`src/rtl/result_unpacker.sv`:
```
// result_unpacker: splits one 90-bit packed result vector into 18 field beats.
// Latency: first beat one cycle after acceptance; 18 beats per vector, no bubble between vectors.
// Backpressure: beats hold stable while out_ready is low; a new vector is taken only when idle or with the final beat.
//
// Ports:
//   clk, reset                     clock and synchronous active-high reset
//   in_valid/in_ready/in_data      packed vector {f0..f17}, f0 in the MSBs
//   out_valid/out_ready            per-field beat handshake
//   out_idx/out_width/out_signed   field index, width (4/5/6) and signedness
//   out_data/out_last              field value extended to 8 bits; last marks field 17
//   vec_count                      vectors accepted since reset (wraps)
//   out_chk                        XOR of out_data over the vector, present only
//                                  when RESULT_UNPACKER_CHECKSUM_EN is defined
module result_unpacker (
  input  logic        clk,
  input  logic        reset,
  input  logic        in_valid,
  output logic        in_ready,
  input  logic [89:0] in_data,
  output logic        out_valid,
  input  logic        out_ready,
  output logic [4:0]  out_idx,
  output logic [2:0]  out_width,
  output logic        out_signed,
  output logic [7:0]  out_data,
  output logic        out_last,
  output logic [15:0] vec_count
`ifdef RESULT_UNPACKER_CHECKSUM_EN
  ,
  output logic [7:0]  out_chk
`endif
);

  typedef enum logic {IDLE, EMIT} state_t;

  state_t       state_q, state_d;
  logic [89:0]  hold_q, hold_d;
  logic [4:0]   idx_q, idx_d;
  logic [15:0]  cnt_q, cnt_d;

  logic         accept;
  logic         beat;
  logic         last;
  logic [4:0]   grp;
  logic [1:0]   rem;
  logic [6:0]   off;
  logic [6:0]   lsb;
  logic [2:0]   fw;
  logic         sgn;
  logic [5:0]   field;
  logic [7:0]   ext;

  // Field geometry: group of three fields every 15 bits, widths 4/5/6 inside a
  // group; odd groups (k%6 in 3..5) are signed.
  always_comb begin
    grp   = idx_q / 5'd3;
    rem   = 2'(idx_q % 5'd3);
    fw    = 3'd4 + {1'b0, rem};
    sgn   = grp[0];
    case (rem)
      2'd0:    off = 7'd0;
      2'd1:    off = 7'd4;
      default: off = 7'd9;
    endcase
    // lsb = msb - width + 1 with msb = 89 - 15*g - off
    lsb   = 7'd90 - (7'd15 * {2'b00, grp}) - off - {4'b0000, fw};
    field = 6'(hold_q >> lsb);
    case (fw)
      3'd4:    ext = sgn ? {{4{field[3]}}, field[3:0]} : {4'b0000, field[3:0]};
      3'd5:    ext = sgn ? {{3{field[4]}}, field[4:0]} : {3'b000, field[4:0]};
      default: ext = sgn ? {{2{field[5]}}, field[5:0]} : {2'b00, field[5:0]};
    endcase
  end

  assign out_valid = (state_q == EMIT);
  assign last      = (idx_q == 5'd17);
  assign beat      = out_valid && out_ready;
  assign in_ready  = !reset && ((state_q == IDLE) || (beat && last));
  assign accept    = in_valid && in_ready;

  // Field outputs read zero whenever no beat is offered, so reset and idle
  // present a clean all-zero bus.
  assign out_idx    = idx_q;
  assign out_width  = out_valid ? fw  : 3'd0;
  assign out_signed = out_valid ? sgn : 1'b0;
  assign out_data   = out_valid ? ext : 8'd0;
  assign out_last   = out_valid && last;
  assign vec_count  = cnt_q;

  always_comb begin
    state_d = state_q;
    hold_d  = hold_q;
    idx_d   = idx_q;
    cnt_d   = cnt_q;
    // A new vector wins over the end-of-vector transition, giving the
    // back-to-back handover with no bubble.
    if (accept) begin
      state_d = EMIT;
      hold_d  = in_data;
      idx_d   = 5'd0;
      cnt_d   = cnt_q + 16'd1;
    end else if (beat) begin
      if (last) begin
        state_d = IDLE;
        idx_d   = 5'd0;
      end else begin
        idx_d   = idx_q + 5'd1;
      end
    end
  end

  always_ff @(posedge clk) begin
    if (reset) begin
      state_q <= IDLE;
      hold_q  <= '0;
      idx_q   <= '0;
      cnt_q   <= '0;
    end else begin
      state_q <= state_d;
      hold_q  <= hold_d;
      idx_q   <= idx_d;
      cnt_q   <= cnt_d;
    end
  end

`ifdef RESULT_UNPACKER_CHECKSUM_EN
  // chk_q accumulates the beats already delivered; folding in the current
  // beat makes out_chk complete exactly when field 17 is on the bus.
  logic [7:0] chk_q, chk_d;

  always_comb begin
    chk_d = chk_q;
    if (accept)    chk_d = 8'd0;
    else if (beat) chk_d = chk_q ^ out_data;
  end

  always_ff @(posedge clk) begin
    if (reset) chk_q <= '0;
    else       chk_q <= chk_d;
  end

  assign out_chk = chk_q ^ out_data;
`endif

endmodule
```
`config.mk`:
```
export PLATFORM = asap7
export DESIGN_NAME = result_unpacker
export DESIGN_NICKNAME = d
export VERILOG_FILES = /design/src/rtl/result_unpacker.sv
export SDC_FILE = /design/constraint.sdc
export NUM_CORES = 1
export LEC_CHECK = 0
export CORE_ASPECT_RATIO = 0.5
export CORE_MARGIN = 1
export CORE_UTILIZATION = 35
export CORNER = WC
export CTS_CLUSTER_SIZE = 16
export DETAILED_ROUTE_END_ITERATION = 10
export DONT_BUFFER_PORTS = 1
export PLACE_DENSITY_LB_ADDON = 0.05
export SETUP_SLACK_MARGIN = 15.0
export SYNTH_ARGS = -nofsm -noshare
export SYNTH_HDL_FRONTEND = slang
export SYNTH_SLANG_ARGS = --single-unit
```
`constraint.sdc`:
```
# times in ps, capacitances in fF
create_clock -name clk -period 1605 [get_ports clk]
set_input_delay 80.25 -clock clk [delete_from_list [all_inputs] [get_ports clk]]
set_output_delay 80.25 -clock clk [all_outputs]
set_load 2 [all_outputs]
```
==> impl_metrics.env, run 1 <==
export IMPL_status="completed"
export IMPL_postSynthNetCount=1276
export IMPL_placement_io_buffers=0
export IMPL_cellInternalPower_mw=0.132
export IMPL_ys_types=43
export IMPL_finalWeightedCongestion=0.604
export IMPL_m3RoutedLength_um=1650
export IMPL_hpwl_um=2990
export IMPL_detail_route_wl_per_cell_um=3.03
export IMPL_wirelength_m2_um=1930
export IMPL_sequentialPowerShare_pct=38.6
export IMPL_vias=11800
export IMPL_std_cell_rows=53
export IMPL_hold_viol_final=0
export IMPL_fin_total_pwr_mw=0.205
export IMPL_worst_setup_path_start_kind="register"
export IMPL_postRouteWirelength_um=4010
export IMPL_initialDrtViolationCount=306
export IMPL_cts_root_buf="BUFx8_ASAP7_75t_R"
export IMPL_layoutNonFillerInstCount=1321
export IMPL_clkPwrFrac_pct=22.3
export IMPL_end_kind="output pin"
export IMPL_worst_setup_path_startpoint="out_idx[1]$_SDFFE_PP0P_"
export IMPL_placed_cells=1212
export IMPL_ir_worst_vdd_mv=0.405
export IMPL_synth_ff_latch_count=112
export IMPL_design_final_nets=1283
export IMPL_achievable_frequency_mhz=659
export IMPL_grt_pass1_wl_um=5970
export IMPL_kind_of_cell_adding_the_most_delay_to_the_critical_path="compound AO/OA/AOI/OAI gates"
export IMPL_cts_h_tree_lvls=3
export IMPL_all_layer_gr_usage_pct=9.40
export IMPL_setup_worst_path_class="reg -> out"
export IMPL_diodes=0
export IMPL_grt_setup_unrepaired="false"
export IMPL_p_sw_mw=0.0706
export IMPL_arrival_time_at_the_worst_endpoint_ps=1437
export IMPL_cts_buffers=9
export IMPL_cellLeakagePower_nw=1890
export IMPL_reg2reg_from="out_idx[0]$_SDFFE_PP0P_"
export IMPL_timing_critical_path_slowest_cell_delay_ps=141
export IMPL_post_drt_via_cell_ratio=8.91
export IMPL_worst_hold_startpoint="reset"
export IMPL_worstMarginPinSlew_ps=283
export IMPL_mappedNetlistArea_um2=146
export IMPL_timing_critical_path_slowest_stage_cell="DFFHQNx1_ASAP7_75t_R"
export IMPL_buffers_from_clock_root_to_sink_at_most=2
export IMPL_period_minus_ws_final_ps=1517
export IMPL_clock_skew_ps=7.81
export IMPL_syn_avg_cell_area_um2=0.124
export IMPL_min_path_type="in -> reg"
export IMPL_timing_critical_path_cells="INVx1, OR3x1, OA21x2, OA211x2, OA22x2, INVx1, FAx1, OR2x2, FAx1, XNOR2x2, OR4x1, INVx2, FAx1, BUFx3, AO21x1, OR2x2, OA221x2, OA211x2, OAI22x1, NAND3x1, OA22x2, AOI22x1"
export IMPL_die_width_um=30.9
export IMPL_grt_max_degree=95
export IMPL_grt_remaining_overflow=0
export IMPL_die_area_um2=507
export IMPL_yosysSeqAreaShare_pct=22.4
export IMPL_max_slew_margin_pct=11.5
export IMPL_cpMostUsedCell="FAx1_ASAP7_75t_R"
export IMPL_path_max_fanout=12
export IMPL_synthesis_yosys_warnings=1
export IMPL_most_common_library_cell_in_the_layout_ignoring_fill_and_taps="OA21x2_ASAP7_75t_R"
export IMPL_final_period_utilization_pct=94.5
export IMPL_switching_share_pct=34.5
export IMPL_slew_violations=0
export IMPL_numClockSinks=112
export IMPL_comb_power_share_pct=39.1
export IMPL_regToRegSetupSlack_ps=616
export IMPL_antenna_violating_nets_post_route=0
export IMPL_cts_tree="built"
export IMPL_die_boundary_height_um=16.4
export IMPL_critical_path_required_ps=1525
export IMPL_effective_utilization_at_floorplan_pct=35.3
export IMPL_fin_tns_setup_ps=0
export IMPL_final_cell_mix="OA21x2_ASAP7_75t_R (118), OA211x2_ASAP7_75t_R (117), BUFx2_ASAP7_75t_R (112), DFFHQNx1_ASAP7_75t_R (112), OAI21x1_ASAP7_75t_R (106)"
export IMPL_firstDrtPassIters=4
export IMPL_power_per_cell_area_nw_per_um2=1340
export IMPL_first_global_vias=10400
export IMPL_top_level_ports=130
export IMPL_m4RoutedLength_um=312
export IMPL_ys_async_sr_fraction_pct=0
export IMPL_area_growth_syn_to_layout_pct=4.85
export IMPL_post_route_drc_count=0
export IMPL_syn_instance_count=1176
export IMPL_drv_max_cap_violation_count=0
export IMPL_synth_flop_type="DFFHQNx1_ASAP7_75t_R"
export IMPL_layout_drive_gt1_share_pct=46.1
export IMPL_worstSkewPairLatency_ps=91
export IMPL_clkSlewWorstSetupHoldPaths_ps=34
export IMPL_critical_path_n_buffers_inverters=4
export IMPL_design_core_area_um2=413
export IMPL_setup_viol=0
## flip-flops by register name (all words and copies together), names as in the netlist
register / cells
out_idx: 5
vec_count: 16
hold_q: 90
out_valid: 1
## area by class of cell
type	count	area [µm²]
fill	2086	260
multi-input combinational	895	102
sequential	112	32.7
timing repair buffer	123	9.27
tap	133	3.88
inverter	42	1.92
clock inverter	7	1.71
clock buffer	9	1.57
## metrics by stage
stage                     setup slack, ps  area (µm²)  utilization (%)  hold WS [ps]
final                                87.6         153             37.0          11.6
after global routing                 18.0         153             37.0          4.61
after CTS                            15.3         153             37.0          6.85
after detailed placement             92.1         143             34.6          93.5
after global placement                129         143             34.6          93.9
after floorplan                       221         146                -          87.7
## Yosys cell counts, types with 2 or more instances
library cell,count,area (µm²)
AO31x2_ASAP7_75t_R,4,0.933
OA211x2_ASAP7_75t_R,117,13.6
OA22x2_ASAP7_75t_R,4,0.583
NAND2x1_ASAP7_75t_R,32,2.80
OA31x2_ASAP7_75t_R,20,4.37
AO22x1_ASAP7_75t_R,2,0.262
OA33x2_ASAP7_75t_R,3,0.437
AO21x1_ASAP7_75t_R,77,6.74
BUFx3_ASAP7_75t_R,9,0.787
OAI22x1_ASAP7_75t_R,2,0.292
XNOR2x2_ASAP7_75t_R,18,2.89
AOI22x1_ASAP7_75t_R,5,0.729
AO221x1_ASAP7_75t_R,18,2.62
NOR3x1_ASAP7_75t_R,4,0.642
OR3x1_ASAP7_75t_R,83,7.26
FAx1_ASAP7_75t_R,6,1.22
OR2x2_ASAP7_75t_R,29,2.54
XOR2x2_ASAP7_75t_R,3,0.481
DFFHQNx1_ASAP7_75t_R,112,32.7
AOI211x1_ASAP7_75t_R,45,7.87
AND2x2_ASAP7_75t_R,73,6.39
OA21x2_ASAP7_75t_R,118,12.0
AOI21x1_ASAP7_75t_R,46,5.37
NOR2x1_ASAP7_75t_R,15,1.31
INVx1_ASAP7_75t_R,38,1.66
OR4x1_ASAP7_75t_R,6,0.612
AND4x1_ASAP7_75t_R,2,0.204
OR5x1_ASAP7_75t_R,5,0.583
NAND3x1_ASAP7_75t_R,4,0.642
AO33x2_ASAP7_75t_R,4,0.583
AO211x2_ASAP7_75t_R,6,1.40
INVx2_ASAP7_75t_R,3,0.175
XNOR2x1_ASAP7_75t_R,2,0.350
AND3x1_ASAP7_75t_R,30,2.62
BUFx2_ASAP7_75t_R,118,8.60
OAI21x1_ASAP7_75t_R,106,12.4
## path summary, 6_finish.rpt
kind | to | cells past startpoint
max | out_data[7] | 22
min | hold_q[53]$_SDFFE_PP0P_ | 2
max reg2reg | vec_count[15]$_SDFFE_PP0P_ | 13
min reg2reg | vec_count[11]$_SDFFE_PP0P_ | 1
## power groups by stage
stage          Combinational, mW  Sequential [mW]  Clock, mW
6_report                  0.0801           0.0789     0.0457
5_1_grt                   0.0837           0.0795     0.0490
4_1_cts                   0.0797           0.0791     0.0469
3_5_place_dp              0.0763           0.0815          0
3_3_place_gp              0.0764           0.0814          0
2_1_floorplan             0.0700           0.0795          0
## cell families after synthesis
group	count (synthesis)	share of synthesized area (%)
buffers and inverters	169	7.75
flip-flops	112	22.4
adder cells (fa/ha/maj)	7	0.930
AO/OA/AOI/OAI	582	48.8
XOR/XNOR	23	2.55
AND/OR/NAND/NOR	283	17.6
## what timing repair did
item,CTS,global route
hold endpoints to repair,92,0
hold buffers,92,0
gates cloned,0,0
resized for setup,1,0
setup buffers,0,1
pin swaps,0,1
endpoints found under the setup margin,3,4
## per-layer routing
metal / vias to the layer above / global-route usage [%] / share of wire (%)
M4: 132 / 2.63 / 7.8
M5: 0 / 1.83 / 2.7
M3: 605 / 15.8 / 41
M2: 6657 / 25.6 / 48
M1: 4370 / - / -
M7: - / 0 / 0
M6: 0 / 0 / 0
Power figures use the tool's default switching activity.
==> run 2, diff against run 1 <==
- CELL_PAD_IN_SITES_DETAIL_PLACEMENT: unset -> 1
- CELL_PAD_IN_SITES_GLOBAL_PLACEMENT: unset -> 1
==> impl_metrics.env, run 2 (same netlist as run 1, synthesis figures left out) <==
export IMPL_status="completed"
export IMPL_cts_tree="built"
export IMPL_kind_of_cell_adding_the_most_delay_to_the_critical_path="compound AO/OA/AOI/OAI gates"
export IMPL_detail_route_wl_per_cell_um=3.14
export IMPL_worst_setup_path_start_kind="register"
export IMPL_design_final_nets=1281
export IMPL_all_layer_gr_usage_pct=9.77
export IMPL_regMostFlops="hold_q"
export IMPL_vias=11700
export IMPL_finalWeightedCongestion=0.576
export IMPL_final_cell_mix="OA21x2_ASAP7_75t_R (118), OA211x2_ASAP7_75t_R (117), DFFHQNx1_ASAP7_75t_R (111), BUFx2_ASAP7_75t_R (109), OAI21x1_ASAP7_75t_R (106)"
export IMPL_die_width_um=30.9
export IMPL_comb_power_share_pct=39.2
export IMPL_worstMarginPinSlew_ps=259
export IMPL_die_area_um2=507
export IMPL_power_per_cell_area_nw_per_um2=1340
export IMPL_grt_pass1_wl_um=6200
export IMPL_buffers_from_clock_root_to_sink_at_most=2
export IMPL_min_path_type="in -> reg"
export IMPL_max_slew_margin_pct=19.1
export IMPL_timing_critical_path_cells="BUFx2, AND2x2, OA21x2, OA211x2, OA22x2, INVx1, FAx1, OR2x2, FAx1, XNOR2x2, OR4x1, INVx2, FAx1, BUFx2, AO21x1, OR2x2, OA221x2, OA211x2, OAI22x1, NAND3x1, OA22x2, AOI22x1"
export IMPL_arrival_time_at_the_worst_endpoint_ps=1454
export IMPL_first_global_vias=10700
export IMPL_postRouteWirelength_um=4140
export IMPL_final_period_utilization_pct=95.6
export IMPL_design_core_area_um2=413
export IMPL_layout_drive_gt1_share_pct=46.1
export IMPL_worstSkewPairLatency_ps=89
export IMPL_std_cell_rows=53
export IMPL_top_level_ports=130
export IMPL_effective_utilization_at_floorplan_pct=35.3
export IMPL_path_max_fanout=18
export IMPL_cellLeakagePower_nw=1880
export IMPL_grt_max_degree=95
export IMPL_placement_io_buffers=0
export IMPL_critical_path_n_buffers_inverters=4
export IMPL_initialDrtViolationCount=274
export IMPL_firstDrtPassIters=4
export IMPL_sequentialPowerShare_pct=38.6
export IMPL_slew_violations=0
export IMPL_final_core_utilization_pct=37.1
export IMPL_fin_tns_setup_ps=0
export IMPL_cts_root_buf="BUFx8_ASAP7_75t_R"
export IMPL_clkPwrFrac_pct=22.2
export IMPL_end_kind="output pin"
export IMPL_placed_cells=1210
export IMPL_antenna_violating_nets_post_route=0
export IMPL_area_growth_syn_to_layout_pct=4.95
export IMPL_period_minus_ws_final_ps=1534
export IMPL_setup_viol=0
export IMPL_hpwl_um=3080
export IMPL_switching_share_pct=34.4
export IMPL_grt_remaining_overflow=0
export IMPL_achievable_frequency_mhz=652
export IMPL_layoutNonFillerInstCount=1319
export IMPL_drv_max_cap_violation_count=0
export IMPL_cellInternalPower_mw=0.132
export IMPL_numClockSinks=112
export IMPL_critical_path_required_ps=1525
export IMPL_grt_setup_unrepaired="false"
export IMPL_largest_register_ffs=90
export IMPL_most_common_library_cell_in_the_layout_ignoring_fill_and_taps="OA21x2_ASAP7_75t_R"
export IMPL_clkSlewWorstSetupHoldPaths_ps=36
export IMPL_cts_h_tree_lvls=3
export IMPL_die_boundary_height_um=16.4
export IMPL_p_sw_mw=0.0703
export IMPL_cts_buffers=9
export IMPL_post_route_drc_count=0
export IMPL_diodes=0
export IMPL_ir_worst_vdd_mv=0.489
export IMPL_setup_worst_path_class="reg -> out"
export IMPL_timing_critical_path_slowest_cell_delay_ps=100
export IMPL_hold_viol_final=0
export IMPL_timing_critical_path_slowest_stage_cell="OR4x1_ASAP7_75t_R"
export IMPL_cpMostUsedCell="FAx1_ASAP7_75t_R"
export IMPL_clock_skew_ps=6.45
export IMPL_post_drt_via_cell_ratio=8.87
## run 2: cell types whose count changed in the layout (fill, tap and decap cells not counted), moves of 2 or more
cell,before,now
INVx5_ASAP7_75t_R,3,0
CKINVDCx5p33_ASAP7_75t_R,0,3
BUFx3_ASAP7_75t_R,6,8
BUFx2_ASAP7_75t_R,112,109
BUFx5_ASAP7_75t_R,5,2
BUFx6f_ASAP7_75t_R,0,2
## run 2: through the flow
step                hold slack [ps]  power (mW)  instance area [µm²]  worst slack [ps]
global placement               93.2       0.158                  143               112
finish                         11.9       0.204                  153              70.8
CTS                            6.19       0.206                  153              28.6
floorplan                      87.7       0.150                  146               221
detailed placement             93.7       0.158                  143              86.3
global route                   10.1       0.212                  153              19.3
## run 2: what timing repair did
action / in CTS / in global routing
hold buffers: 92 / 0
endpoints found under the setup margin: 3 / 4
setup buffers: 0 / 1
gates resized for setup: 1 / 2
endpoints found under the hold margin: 92 / 0
pin swaps: 0 / 2
## run 2: final cells by class
type,instances,area [µm²]
multi-input combinational,895,102
sequential,112,32.7
clock inverter,6,1.81
clock buffer,10,1.69
inverter,42,1.94
fill,2426,260
tap,133,3.88
timing repair buffer,121,9.17
## run 2: power by group through the flow
stage | logic (mW) | registers [mW] | clock network [mW]
finish | 0.0801 | 0.0790 | 0.0453
detailed placement | 0.0768 | 0.0814 | 0
CTS | 0.0801 | 0.0791 | 0.0464
global route | 0.0840 | 0.0795 | 0.0484
floorplan | 0.0700 | 0.0795 | 0
global placement | 0.0766 | 0.0814 | 0
## run 2: worst reg2reg max path, stage by stage (launching register included)
cell,delay [ps]
DFFHQNx1_ASAP7_75t_R,131
BUFx2_ASAP7_75t_R,88
NAND2x1_ASAP7_75t_R,54
OR5x1_ASAP7_75t_R,87
AND2x2_ASAP7_75t_R,50
OR3x1_ASAP7_75t_R,121
OR3x1_ASAP7_75t_R,82
OR3x1_ASAP7_75t_R,65
OR5x1_ASAP7_75t_R,91
OR5x1_ASAP7_75t_R,97
OR4x1_ASAP7_75t_R,72
XNOR2x1_ASAP7_75t_R,20
AND2x2_ASAP7_75t_R,33
## run 2: layer usage
metal	vias up	GRT usage [%]	wire [µm]
M2	6718	26.8	2070
M6	0	0	0
M4	105	2.86	275
M7	-	0	0
M3	514	16.4	1690
M1	4365	-	-
M5	0	1.74	100
## run 2: final timing paths
path | startpoint | to | slack, ps | depth (start not counted)
setup reg to reg | out_idx[1]$_SDFFE_PP0P_ | vec_count[15]$_SDFFE_PP0P_ | 596 | 12
setup / recovery | out_idx[3]$_SDFFE_PP0P_ | out_data[7] | 71 | 22
hold / removal | reset | vec_count[11]$_SDFFE_PP0P_ | 12 | 2
hold reg to reg | vec_count[11]$_SDFFE_PP0P_ | vec_count[11]$_SDFFE_PP0P_ | 94 | 1
